### src/rtl/iic_pkg.sv
// iic_pkg: shared arbiter state encoding and default widths/limits for the IIC bus slice.
package iic_pkg;

    typedef enum logic [2:0] {
        ARB_IDLE,
        ARB_GRANT,
        ARB_START,
        ARB_BUSY,
        ARB_DONE
    } arb_state_t;

    localparam int IIC_ADDR_W = 16;
    localparam int IIC_DATA_W = 16;
    localparam logic [23:0] IIC_TIMEOUT_DEFAULT = 24'd2_000_000;

endpackage

### src/rtl/rr_pick.sv
// rr_pick: combinational round-robin selector; searches from last+1 upward, wrapping at NUM_REQ.
module rr_pick #(
    parameter int NUM_REQ = 3,
    parameter int IDX_W   = $clog2(NUM_REQ)
) (
    input  logic [NUM_REQ-1:0] req,
    input  logic [IDX_W-1:0]   last,
    output logic [NUM_REQ-1:0] grant,
    output logic [IDX_W-1:0]   idx
);

    // Walk the offsets from farthest to nearest so the nearest valid requester overwrites.
    always_comb begin
        idx = '0;
        for (int k = NUM_REQ; k >= 1; k--)
            if (req[IDX_W'((int'(last) + k) % NUM_REQ)])
                idx = IDX_W'((int'(last) + k) % NUM_REQ);
        grant = '0;
        grant[idx] = |req;
    end

endmodule

### src/rtl/iic_arbiter.sv
// iic_arbiter: round-robin sequencer sharing one iic_drive among NUM_REQ requesters.
// Define IIC_ARB_TIMEOUT_EN to add a START/BUSY watchdog of TIMEOUT_CYCLES.
module iic_arbiter
    import iic_pkg::*;
#(
    parameter int          NUM_REQ        = 3,
    parameter int          ADDR_W         = IIC_ADDR_W,
    parameter int          DATA_W         = IIC_DATA_W,
    parameter logic [23:0] TIMEOUT_CYCLES = IIC_TIMEOUT_DEFAULT
) (
    input  logic                      arb_clk,
    input  logic                      arb_rst,
    input  logic [NUM_REQ-1:0]        req_valid,
    input  logic [NUM_REQ-1:0]        req_rw_flag,
    input  logic [NUM_REQ*ADDR_W-1:0] req_word_addr,
    input  logic [NUM_REQ*DATA_W-1:0] req_wdata,
    output logic [NUM_REQ-1:0]        req_grant,
    output logic [NUM_REQ-1:0]        req_done,
    output logic                      req_ack_error,
    output logic [DATA_W-1:0]         req_rdata,
    output logic [NUM_REQ-1:0]        req_rdata_valid,
    output logic                      iic_start,
    output logic                      iic_rw_flag,
    output logic [ADDR_W-1:0]         iic_word_addr,
    output logic [DATA_W-1:0]         iic_wdata,
    input  logic                      iic_ready,
    input  logic [DATA_W-1:0]         iic_rdata,
    input  logic                      iic_rdata_valid,
    input  logic                      iic_ack_error
);

    localparam int IDX_W = $clog2(NUM_REQ);

    arb_state_t         state, state_next;
    logic [IDX_W-1:0]   last, pick_idx;
    logic [NUM_REQ-1:0] pick_grant;
    logic               sticky, active, take, timeout;

    assign active = state == ARB_START || state == ARB_BUSY;
    assign take   = state == ARB_IDLE && state_next == ARB_GRANT;

`ifdef IIC_ARB_TIMEOUT_EN
    logic [23:0] cnt;
    assign timeout = active && cnt == TIMEOUT_CYCLES - 24'd1;
    always_ff @(posedge arb_clk or posedge arb_rst)
        if (arb_rst) cnt <= '0;
        else         cnt <= active ? cnt + 24'd1 : '0;
`else
    logic unused_timeout;
    assign unused_timeout = ^TIMEOUT_CYCLES;
    assign timeout = 1'b0;
`endif

    rr_pick #(.NUM_REQ(NUM_REQ), .IDX_W(IDX_W)) u_pick (
        .req   (req_valid),
        .last  (last),
        .grant (pick_grant),
        .idx   (pick_idx)
    );

    always_ff @(posedge arb_clk or posedge arb_rst)
        if (arb_rst) state <= ARB_IDLE;
        else         state <= state_next;

    always_comb begin
        state_next = state;
        case (state)
            ARB_IDLE:  state_next = (|req_valid && iic_ready) ? ARB_GRANT : ARB_IDLE;
            ARB_GRANT: state_next = ARB_START;
            ARB_START: state_next = timeout ? ARB_DONE : (!iic_ready ? ARB_BUSY : ARB_START);
            ARB_BUSY:  state_next = (timeout || iic_ready) ? ARB_DONE : ARB_BUSY;
            default:   state_next = ARB_IDLE;
        endcase
    end

    // Command fields are captured only at the IDLE->GRANT step; later field changes are ignored.
    always_ff @(posedge arb_clk or posedge arb_rst)
        if (arb_rst) begin
            last            <= IDX_W'(NUM_REQ - 1);
            req_grant       <= '0;
            req_done        <= '0;
            req_ack_error   <= 1'b0;
            req_rdata       <= '0;
            req_rdata_valid <= '0;
            iic_start       <= 1'b0;
            iic_rw_flag     <= 1'b0;
            iic_word_addr   <= '0;
            iic_wdata       <= '0;
            sticky          <= 1'b0;
        end else begin
            req_done        <= '0;
            req_rdata_valid <= '0;
            req_ack_error   <= 1'b0;
            iic_start       <= state_next == ARB_START;
            if (take) begin
                req_grant     <= pick_grant;
                last          <= pick_idx;
                iic_rw_flag   <= req_rw_flag[pick_idx];
                iic_word_addr <= req_word_addr[int'(pick_idx) * ADDR_W +: ADDR_W];
                iic_wdata     <= req_wdata[int'(pick_idx) * DATA_W +: DATA_W];
            end
            if (active) begin
                sticky <= sticky | iic_ack_error;
                if (iic_rdata_valid) begin
                    req_rdata       <= iic_rdata;
                    req_rdata_valid <= req_grant;
                end
                if (state_next == ARB_DONE) begin
                    req_done      <= req_grant;
                    req_ack_error <= sticky | iic_ack_error | timeout;
                end
            end
            if (state == ARB_DONE) begin
                req_grant <= '0;
                sticky    <= 1'b0;
            end
        end

endmodule
### config.mk
export PLATFORM = ihp-sg13g2
export DESIGN_NAME = iic_arbiter
export DESIGN_NICKNAME = d
export VERILOG_FILES = /design/src/rtl/iic_pkg.sv /design/src/rtl/rr_pick.sv /design/src/rtl/iic_arbiter.sv
export SDC_FILE = /design/constraint.sdc
export NUM_CORES = 1
export LEC_CHECK = 0
export ABC_AREA = 1
export CORE_MARGIN = 20
export CORE_UTILIZATION = 35
export DETAILED_ROUTE_END_ITERATION = 10
export DONT_BUFFER_PORTS = 1
export MAX_ROUTING_LAYER = Metal4
export SLEW_MARGIN = 25
export SYNTH_ARGS = -nofsm -noshare
export SYNTH_HDL_FRONTEND = slang
export SYNTH_SLANG_ARGS = --single-unit
### constraint.sdc
create_clock -name arb_clk -period 2.5 [get_ports arb_clk]
set_clock_uncertainty 0.1 [all_clocks]
set_input_delay 0.75 -clock arb_clk [delete_from_list [all_inputs] [get_ports arb_clk]]
set_output_delay 0.75 -clock arb_clk [all_outputs]
set_load 0.02 [all_outputs]
### After elaboration in Yosys (flattened, before gate mapping)

Index checks and enable logic that the tools add are counted.
W data, S select, Z words.

* multiplexer cells: 30
* bitwise gates (word level): 2
* shift operators: 2
* $add $sub $neg: 3
* div/mod/pow operators: 3
* equality and inequality tests: 7
* reduce and logical (&&, ||, !) cells: 9
* order comparisons: 5

Operators by type and width (number)
* $mod A32 B3 Y32 const B: 3
* $shiftx A48 B7 Y16: 2
* $mux W3: 7
* $mux W1: 14
* $lt A2 B4 Y1 const B: 3
* $pmux W3 S4: 1
* $eq A3 B2 Y1 const B: 3
* $bmux W1 S2: 4
* $add A2 B2 Y3 const B: 2
* $eq A3 B1 Y1 const B: 2
* $eq A3 B3 Y1 const B: 2
* $mux W2: 3
* $reduce_bool A2 Y1: 2
* $add A2 B1 Y3 const B: 1
* $and A3 B3 Y3: 1
* $logic_and A1 B1 Y1: 3
* $logic_not A3 Y1: 1
* $lt A2 B3 Y1 const B: 1
* $reduce_or A3 Y1: 1
* $demux W1 S2: 1
* $ge A2 B1 Y1 const B: 1
* $reduce_and A2 Y1: 1
* $logic_or A1 B1 Y1: 1
* $or A1 B1 Y1: 1

* flip-flop bits (word level): 66
* word-level logic and storage cells: 73
* input bits: 123

### Depth between registers and ports, before layout

Gate-level depths: netlist of the first run.

* word-level depth: 15
* depth in mapped cells: 10

### Modules after synthesis

From an unflattened synthesis of the first run, not the netlist that was laid out.

* cell total of the unflattened synthesis: 508
* area total of the unflattened synthesis: 6985.4 um^2

Modules (own cells, without submodules)
* iic_arbiter: cells an instance 488, area each 6811.3 um^2, times used 1
* rr_pick: cells an instance 20, area each 174.2 um^2, times used 1

### Worst setup path before layout of the first run

No wires, ideal clock.

* kind: input-to-reg
* start point: in iic_ready
* end point: reg iic_wdata[10]
* buffers on the path: 2
* arrival time: 1.336 ns
* setup time: 0.117 ns
* setup slack: 0.948 ns
* data required time: 2.283 ns
* stages on the path: 10
* cell sequence: inv_2 nor2_1 nand2_1 nor2_2 buf_8 buf_8 nand3_1 nand2_1 nand2_1 nand2_1

* word-level cells in the longest chain between the ends: 5
* elaborated cells on any way between the ends: 7
* classes of those cells: eq/ne: 1; mux: 4; reduce/logical: 2

RTL lines
* from (decl): line iic_arbiter.sv:26 `input logic iic_ready,`
* $logic_and A1 B1 Y1: line iic_arbiter.sv:68 `ARB_IDLE: state_next = (|req_valid && iic_ready) ? ARB_GRANT : ARB_IDLE;`
* $mux W1: line iic_arbiter.sv:68
* $pmux W3 S4 *: line iic_arbiter.sv:67 `case (state)`
* $eq A3 B1 Y1 *: line iic_arbiter.sv:40 `assign take = state == ARB_IDLE && state_next == ARB_GRANT;`
* $logic_and A1 B1 Y1 *: line iic_arbiter.sv:40
* to (signal assigned): line iic_arbiter.sv:100 `iic_wdata <= req_wdata[int'(pick_idx) * DATA_W +: DATA_W];`
* to (decl): line iic_arbiter.sv:25 `output logic [DATA_W-1:0] iic_wdata,`

Every way passes the cells marked *; elsewhere a longest branch is shown, timed or not.
A chain may end at the register's enable or synchronous reset.

### Worst setup path in the final report of the first run

* start point: in req_valid[1]
* end point: reg iic_word_addr[9]

* word-level cells in the longest chain between the ends: 7
* elaborated cells on any way between the ends: 19
* classes of those cells: eq/ne: 1; shift: 1; mux: 14; reduce/logical: 3

RTL lines
* from (decl): line iic_arbiter.sv:13 `input logic [NUM_REQ-1:0] req_valid,`
* $bmux W1 S2: line rr_pick.sv:16 `if (req[IDX_W'((int'(last) + k) % NUM_REQ)])`
* $mux W1 (implied by the code) (2 in series): line rr_pick.sv:16
* $mux W2 (3 in series): line rr_pick.sv:16
* $shiftx A48 B7 Y16: line iic_arbiter.sv:99 `iic_word_addr <= req_word_addr[int'(pick_idx) * ADDR_W +: ADDR_W];`
* to (signal assigned): line iic_arbiter.sv:99
* to (decl): line iic_arbiter.sv:24 `output logic [ADDR_W-1:0] iic_word_addr,`

Several ways; a longest one is shown, not always the timed one. The select of a mux whose other input is x is not followed.

==> flow_metrics.py, run 1 <==
metrics = {
    "outcome": {
        "status": "complete, but fails checks",
        "violations": "max-fanout violations",
    },
    "die": {
        "dieWidth_um": 177,
        "rows": 35,
        "taps": 0,
        "num_io_pins": 183,
        "dieArea_mm2": 0.0315,
        "die-height_um": 177,
        "core_mm2": 0.0181,
        "start_util": 0.365,
    },
    "yosys": {
        "synthTopCellsByArea": "dfrbpq_1 49%, nand2_1 26%, nand3_1 4.7%, nand2b_1 4.5%, mux2_1 4.4%",
        "yosysSeqAreaShare": 0.489,
        "synth_top_area_frac": 0.489,
        "synth_cells": 472,
        "synth_seq_cells": 66,
        "synth_fp_nets": 595,
        "synthesis.area_mm2": 0.00661,
        "synth_cell_types": 21,
        "ys_warn_count": 1,
        "synth_area_leader_cell": "dfrbpq_1",
        "syn_avg_cell_area_um2": 14.0,
    },
    "timing": {
        "rsz0062_at_grt": "no",
        "drv_fanout": 1,
        "fin_crit_ps": 1650,
        "hold_violations": 0,
        "setup_viol": 0,
        "fin_hold_ws_ps": 198,
        "setup_tns_ps": 0,
        "drv_slew": 0,
        "fmax_mhz": 606,
        "tightest_slew_ps": 250,
        "fin_crit_sh": 0.660,
        "relSlewSlack": 0.900,
    },
    "worst_setup_path": {
        "r2r_start": "last[0]",
        "slowest_stage": "buf_1",
        "worst_r2r_path_depth": 11,
        "arrival_ps": 1760,
        "path_buf_inv": 4,
        "worstSetupStartpointType": "input port",
        "r2r-end": "iic_word_addr[9]",
        "max_stage_delay_ps": 220,
        "crit_fanout": 8,
        "crit_top_cell": "nand2_1",
        "end_kind": "flip-flop",
        "worst-setup-path-type": "in -> reg",
        "path_cells": "inv_2 > nor2_1 > nand2_1 > nand2_2 > buf_8 > buf_1 > buf_1 > nand2_1 > nand2_1 > nand2_1 > nand2_1",
        "rrSetupSlack_ps": 1010,
        "required_ps": 2610,
        "path_delay_family": "buffers and inverters",
    },
    "placed_design": {
        "place.gp.congestion": 0.726,
        "place.port_buffers": 0,
        "place_inst": 497,
        "hpwlAfterDp_um": 13800,
    },
    "worst_hold_path": {
        "hold_class": "reg -> reg",
        "holdPathStages": 2,
        "hold_end": "sticky",
        "worstHoldStart": "sticky",
    },
    "clock_network": {
        "numCtsBuffers": 17,
        "cts_tree": "done",
        "cts.sinks": 66,
        "cts_resized": 0,
        "clock_latency_ps": 320,
        "post-cts-setup-buffers": 0,
        "cts_root_buffer": "buf_4",
        "htree_num_levels": 4,
        "clk_pin_slew_worst_paths_ps": 30,
        "clockBufferDepth": 2,
        "holdBufCountCts": 0,
    },
    "power_and_ir_drop": {
        "total_power_w": 0.00429,
        "p_leak_nw": 712,
        "vdd_drop_max_mv": 11.8,
        "p_per_area_mw_per_mm2": 596,
    },
    "flow_run": {
        "max_cap_viol_count": 0,
    },
    "global_routing": {
        "grt_pass1_wl_um": 23400,
        "grt_pass1_vias": 3080,
        "grt-ovfl-total": 0,
        "antenna_found_initial": 0,
        "grt_max_degree": 17,
        "track_usage": 0.0963,
    },
    "detailed_routing": {
        "route.metal3.wl_um": 7250,
        "metal2_length_um": 8560,
        "drc": 0,
        "drtIter0Drc": 125,
        "drt_wl_total_um": 16200,
        "dr.pass1.iters": 4,
        "detail-route-antenna-nets": 0,
        "wl_per_cell_um": 30.7,
        "viasPerCell": 5.80,
        "wl_metal4_um": 413,
        "vias": 3064,
    },
    "cells_and_area": {
        "antenna_cells": 0,
        "utilization": 0.398,
        "area_growth_pct": 9.01,
        "final_nets": 639,
        "drive_gt1_frac": 0.0644,
        "fillers": 1171,
        "fin_cells": 528,
    },
}
-- state kept, by name, summed over array words and instances (netlist names), 2 cells and up --
| name | count |
|---|---|
| req_rdata_valid | 3 |
| state | 3 |
| iic_word_addr | 16 |
| req_done | 3 |
| req_rdata | 16 |
| req_grant | 3 |
| iic_wdata | 16 |
| last | 2 |
-- layout by cell type (no fill, tap or decap), types with 12 or more instances in the layout --
master,count
nand2b_1,33
nand3_1,34
inv_1,31
buf_8,17
dfrbpq_1,66
nor2_1,12
nand2_1,241
buf_1,45
mux2_1,16
-- how the worst max path moves through the flow --
stage                                   to  cells past startpoint  slack (ps)    startpoint
after floorplan                iic_rw_flag                      1         290       arb_rst
after global placement    iic_word_addr[2]                      9         530  req_valid[2]
after detailed placement     iic_wdata[10]                     10         500     iic_ready
after CTS                    iic_wdata[10]                     10         850     iic_ready
after global routing      iic_word_addr[9]                     11         730  req_valid[1]
final                     iic_word_addr[9]                     11         850  req_valid[1]
-- cell usage after synthesis --
| cell type | instances |
|---|---|
| a21o_1 | 1 |
| nand3_1 | 34 |
| dfrbpq_1 | 66 |
| o21ai_1 | 5 |
| mux2_1 | 16 |
| buf_1 | 3 |
| nand2_1 | 241 |
| nor2_1 | 12 |
| buf_8 | 3 |
| buf_2 | 17 |
| nand2_2 | 5 |
| inv_2 | 2 |
| a21oi_1 | 2 |
| nor2b_1 | 2 |
| a22oi_1 | 1 |
| inv_1 | 17 |
| nor2_2 | 5 |
| buf_4 | 1 |
| nand2b_1 | 33 |
| nor3_1 | 5 |
| inv_4 | 1 |
-- worst reg2reg max path, delay by kind of cell (launching register included) --
family / cells / stage delay (ps)
flip-flops: 1 / 230
AND/OR/NAND/NOR: 8 / 540
buffers and inverters: 3 / 500
-- layout make-up --
type / instances / area (um^2) / area share
Clock inverter: 14 / 76.2 / 0.0106
Multi-Input combinational cell: 362 / 2990 / 0.416
Sequential cell: 66 / 3230 / 0.449
Timing Repair Buffer: 49 / 388 / 0.0539
Inverter: 20 / 118 / 0.0164
Clock buffer: 17 / 392 / 0.0544
-- where the power goes --
part / internal [W] / switching, W
combinational: 0.000392 / 0.000535
sequential: 0.00208 / 0.000468
clock: 0.000498 / 0.000317
total: 0.00297 / 0.00132
-- logic make-up after synthesis --
family	Yosys count	synth area share
and+or+nand+nor	337	0.396
DFF	66	0.489
buffers and inverters	44	0.0574
muxes	16	0.0439
AOI/OAI and AO/OA	9	0.0132
-- per-stage QoR --
| stage | area [um^2] | setup slack (ps) |
|---|---|---|
| floorplan | 6610 | 288 |
| detailed placement | 6730 | 504 |
| CTS | 7200 | 848 |
| global placement | 6730 | 530 |
| finish | 7200 | 850 |
| global route | 7200 | 729 |
-- per-layer routing --
metal,share of wire,vias to the layer above,track usage
Metal1,-,1624,-
Metal2,0.53,1374,0.174
Metal3,0.45,66,0.110
Metal4,0.025,0,0
Metal5,0,-,-
No activity file was read; power rests on OpenSTA's default activity.
==> run 2, diff against run 1 <==
clock period = 1.5 ns   (was 2.5 ns; I/O delays follow)
==> run 2 against run 1 <==
Against the previous run:
- the flow still finishes with violations (max-fanout violations)
- via count up 2.3%
- sequential power up 68%
- worst setup slack worse by 610 ps
- power up 71%
- sequential share of layout area down 1.5 points
- first-iteration DRC count up 77%
- sequential cell count unchanged
- utilization up 1.4 points
- critical path depth down 3
- largest power group unchanged
==> flow_metrics.py, run 2 (synthesis gave the netlist of run 1 again) <==
metrics = {
    "outcome": {
        "status": "complete, but fails checks",
        "violations": "max-fanout violations",
    },
    "clock_network": {
        "cts_tree": "done",
        "numCtsBuffers": 17,
        "cts_root_buffer": "buf_4",
        "htree_num_levels": 4,
        "clockBufferDepth": 2,
        "cts_resized": 0,
        "cts.sinks": 66,
        "clock_latency_ps": 320,
        "clk_pin_slew_worst_paths_ps": 30,
        "post-cts-setup-buffers": 0,
        "holdBufCountCts": 0,
    },
    "cells_and_area": {
        "final_nets": 649,
        "fin_cells": 538,
        "seq_area_mm2": 0.00323,
        "drive_gt1_frac": 0.104,
        "final_cell_mix": "241 x nand2_1, 66 x dfrbpq_1, 34 x nand3_1, 34 x buf_1, 33 x nand2b_1",
        "fillers": 1155,
        "antenna_cells": 0,
        "layout_commonest_cell": "nand2_1",
        "area_growth_pct": 12.8,
        "multi_input_area_mm2": 0.00299,
        "largestRegisters": "iic_wdata (16), iic_word_addr (16), req_rdata (16)",
        "utilization": 0.412,
    },
    "worst_hold_path": {
        "hold_class": "in -> reg",
        "worstHoldStart": "iic_ready",
    },
    "power_and_ir_drop": {
        "p_per_area_mw_per_mm2": 987,
        "power_switching_w": 0.00227,
        "clkPwrFrac": 0.185,
        "vdd_drop_max_mv": 38.3,
        "combPwrFrac": 0.234,
        "p_int_w": 0.00509,
        "power.share.switching": 0.308,
        "p_leak_nw": 703,
        "sequentialPowerShare": 0.581,
    },
    "worst_setup_path": {
        "end_kind": "flip-flop",
        "worst_r2r_path_depth": 8,
        "worst-setup-path-type": "reg -> reg",
        "r2r-end": "iic_word_addr[3]",
        "slowest_stage": "dfrbpq_1",
        "crit_fanout": 8,
        "cp-startpoint": "last[0]",
        "r2r_start": "last[0]",
        "max_stage_delay_ps": 240,
        "crit_end": "iic_word_addr[3]",
        "required_ps": 1610,
        "arrival_ps": 1370,
        "rrSetupSlack_ps": 240,
        "crit_top_cell": "nand2_1",
        "path_cells": "nand3_1 > nand2_2 > buf_2 > buf_1 > nand3_1 > nand2_1 > nand2_1 > nand2_1",
        "worstSetupStartpointType": "flip-flop",
    },
    "detailed_routing": {
        "detail-route-antenna-nets": 0,
        "dr.pass1.iters": 4,
        "drtIter0Drc": 221,
        "drt_wl_total_um": 17100,
        "viasPerCell": 5.83,
        "wl_per_cell_um": 31.9,
        "vias": 3135,
        "drc": 0,
    },
    "global_routing": {
        "track_usage": 0.103,
        "antenna_found_initial": 0,
        "metal4_usage": 0.00102,
        "grt-ovfl-total": 0,
        "use_metal3": 0.111,
        "grt_pass1_vias": 3232,
        "grt-busiest-layer": "Metal2",
        "use_metal2": 0.195,
        "grt_pass1_wl_um": 25200,
        "grt_max_degree": 17,
    },
    "timing": {
        "drv_slew": 0,
        "setup_slack_ps": 241,
        "fmax_mhz": 794,
        "hold_violations": 0,
        "setup_viol": 0,
        "drv_fanout": 1,
        "setup_tns_ps": 0,
        "rsz0062_at_grt": "no",
        "fin_crit_sh": 0.839,
        "relSlewSlack": 0.907,
        "tightest_slew_ps": 234,
        "fin_crit_ps": 1260,
    },
    "placed_design": {
        "place_inst": 507,
        "place.gp.congestion": 0.713,
        "hpwlAfterDp_um": 14300,
        "post-place-ws_ps": 33.2,
        "place.port_buffers": 0,
    },
    "die": {
        "num_io_pins": 183,
        "dieWidth_um": 177,
        "start_util": 0.365,
        "dieArea_mm2": 0.0315,
        "die-height_um": 177,
        "taps": 0,
        "core_mm2": 0.0181,
        "rows": 35,
    },
    "flow_run": {
        "max_cap_viol_count": 0,
    },
}
==> run 2: cell types whose count changed in the layout (fill, tap and decap cells not counted), sizes merged <==
cell / before / now
buf: 66 / 76
==> run 2: area by class of cell <==
type                       instances  share of cell area
inverter                          20              0.0161
clock inverter                    14              0.0102
multi-input combinational        362               0.402
timing repair buffer              59              0.0857
clock buffer                      17              0.0526
sequential                        66               0.434
==> run 2: worst min path at each step <==
stage | end | slack [ps] | depth (start not counted)
floorplan | sticky | 170 | 2
global placement | sticky | 180 | 2
detailed placement | sticky | 200 | 2
CTS | state[0] | 110 | 1
global route | state[0] | 110 | 1
finish | state[0] | 130 | 1
==> run 2: power by group through the flow <==
stage / Sequential (W) / Clock, W / Combinational [W]
after floorplan: 0.00409 / 0 / 0.00125
after global placement: 0.00433 / 0 / 0.00166
after detailed placement: 0.00433 / 0 / 0.00173
after CTS: 0.00432 / 0.00139 / 0.00173
after global routing: 0.00437 / 0.00147 / 0.00196
final: 0.00428 / 0.00136 / 0.00172
==> run 2: per-layer routing <==
layer / wire length, um / up-vias
Metal1: - / 1642
Metal2: 9490 / 1433
Metal3: 7390 / 60
Metal4: 259 / 0
Metal5: 0 / -
==> run 2: metrics by stage <==
step	total power [W]	area (um^2)	hold slack [ps]
4_1_cts	0.00745	7450	114
3_3_place_gp	0.00599	6990	184
2_1_floorplan	0.00534	6610	172
5_1_grt	0.00780	7450	110
3_5_place_dp	0.00607	6990	198
6_report	0.00736	7450	132
==> run 2: worst max-delay path: cells and delay by family, from the launching register on <==
family	cells	cell delay (ps)
buf+inv	2	320
flops	1	240
simple gates	6	470
==> run 3, diff against run 2 <==
clock period = 1 ns   (was 1.5 ns; I/O delays follow)
==> run 3 against run 2 <==
Against the previous run:
- non-clock buffer count increased by 44
- global-route usage rose by 0.053 points
- the run ends with max-fanout violations, negative setup slack unresolved
- largest power group unchanged
- final area up 24%
==> flow_metrics.py, run 3 (synthesis gave the netlist of run 1 again) <==
metrics = {
    "outcome": {
        "status": "complete, but fails checks",
        "violations": "max-fanout violations, negative setup slack",
    },
    "die": {
        "num_io_pins": 183,
        "core_mm2": 0.0181,
        "start_util": 0.365,
        "die-height_um": 177,
        "rows": 35,
        "taps": 0,
        "dieWidth_um": 177,
        "dieArea_mm2": 0.0315,
    },
    "detailed_routing": {
        "wl_per_cell_um": 30.8,
        "wl_metal4_um": 317,
        "drt_wl_total_um": 17900,
        "drc": 0,
        "route.metal3.wl_um": 7510,
        "vias": 3229,
        "detail-route-antenna-nets": 0,
        "metal2_length_um": 10100,
        "dr.pass1.iters": 4,
        "viasPerCell": 5.55,
        "drtIter0Drc": 138,
    },
    "power_and_ir_drop": {
        "p_per_area_mw_per_mm2": 1370,
        "total_power_w": 0.0126,
        "p_leak_nw": 638,
        "vdd_drop_max_mv": 11.7,
    },
    "cells_and_area": {
        "layout_commonest_cell": "nand2_1",
        "final_cell_mix": "168 x nand2_1, 78 x nand2_2, 61 x buf_8, 57 x dfrbpq_2, 34 x nand3_1",
        "postLayoutCellArea_mm2": 0.00921,
        "drive_gt1_frac": 0.412,
        "largestRegisters": "iic_wdata (16), iic_word_addr (16), req_rdata (16)",
        "final_nets": 693,
        "antenna_cells": 0,
        "area_growth_pct": 39.4,
        "fillers": 1049,
    },
    "clock_network": {
        "clock_latency_ps": 330,
        "numCtsBuffers": 17,
        "cts.sinks": 66,
        "cts_tree": "done",
        "cts_root_buffer": "buf_4",
        "htree_num_levels": 4,
        "clockBufferDepth": 2,
        "clk_pin_slew_worst_paths_ps": 30,
    },
    "timing": {
        "relSlewSlack": 0.918,
        "drv_fanout": 1,
        "hold_violations": 0,
        "fin_crit_sh": 1.15,
        "drv_slew": 0,
        "fmax_mhz": 871,
        "rsz0062_at_grt": "yes",
        "tightest_slew_ps": 207,
        "setup_slack_ps": -148,
        "fin_crit_ps": 1150,
        "setup_viol": 40,
    },
    "worst_setup_path": {
        "worst-setup-path-type": "reg -> reg",
        "worstSetupStartpointType": "flip-flop",
        "worst_r2r_path_depth": 9,
        "required_ps": 1110,
        "crit_fanout": 7,
        "end_kind": "flip-flop",
        "arrival_ps": 1260,
    },
    "global_routing": {
        "grt_max_degree": 17,
        "grt_pass1_vias": 3331,
        "grt-ovfl-total": 0,
        "track_usage": 0.104,
        "antenna_found_initial": 0,
        "grt_pass1_wl_um": 25400,
    },
    "placed_design": {
        "place.gp.congestion": 0.735,
        "hpwlAfterDp_um": 14000,
        "placed_area_mm2": 0.00744,
        "place.port_buffers": 0,
    },
    "worst_hold_path": {
        "hold_class": "in -> async",
    },
    "flow_run": {
        "max_cap_viol_count": 0,
    },
}
-- run 3: cell count changes in the layout (fill, tap and decap cells not counted), moves of 3 or more --
cell and change:
nor2_1 -6, nand2_2 +73, dfrbpq_2 +57, inv_1 -3, buf_1 -17, buf_16 +6, dfrbpq_1 -57, buf_8 +34
nand2_1 -73, buf_4 +5, dlygate4sd3_1 +18, nor2_2 +6
-- run 3: report_power, final --
part	total [W]	switching, W	internal, W
clock	0.00202	0.000776	0.00124
combinational	0.00401	0.00179	0.00222
sequential	0.00661	0.00119	0.00542
total	0.0126	0.00375	0.00888
-- run 3: area by class of cell --
type / instances / area, um^2 / share of cell area
Sequential cell: 66 / 3340 / 0.362
Multi-Input combinational cell: 362 / 3290 / 0.357
Timing Repair Buffer: 103 / 1940 / 0.210
Clock buffer: 17 / 392 / 0.0425
Inverter: 20 / 178 / 0.0193
Clock inverter: 14 / 76.2 / 0.00827
-- run 3: what timing repair did --
item / 4_1_cts / 5_1_grt
resized for setup: 37 / 142
pin swaps: 8 / 35
hold buffers: 17 / 1
setup buffers: 15 / 8
setup endpoints to repair: 73 / 105
hold endpoints to repair: 17 / 1
-- run 3: worst max-delay path, cell delays in order, from the launching register on --
cell and delay, ps:
dfrbpq_2 190, nor2_2 80, nand2_2 60, nor2_2 130, nand2_2 140, buf_8 130, buf_8 80, nand2_1 30
nand2_1 50, nand2_1 40
-- run 3: per-stage QoR --
step	hold slack (ps)	setup slack, ps	util	cells	TNS [ps]
5_1_grt	9.21	-242	0.509	582	-8470
3_5_place_dp	191	-221	0.411	513	-8060
3_3_place_gp	185	-221	0.411	513	-7930
2_1_floorplan	172	-85.0	-	472	-2340
6_report	38.3	-148	0.509	582	-4650
4_1_cts	0.314	-130	0.470	574	-3670
-- run 3: final timing paths --
path | from | end | slack [ps]
setup reg to reg | state[1] | iic_word_addr[7] | -150
hold reg to reg | sticky | sticky | 210
setup / recovery | state[1] | iic_word_addr[7] | -150
hold / removal | arb_rst | req_rdata[5] | 40
min in group arb_clk | req_word_addr[22] | iic_word_addr[6] | 50
max in group asynchronous | arb_rst | req_ack_error | 480
-- run 3: per-layer routing --
layer | track usage | vias up | part of all wire
Metal1 | - | 1720 | -
Metal4 | 0 | 0 | 0.018
Metal5 | - | - | 0
Metal3 | 0.114 | 40 | 0.42
Metal2 | 0.194 | 1469 | 0.56
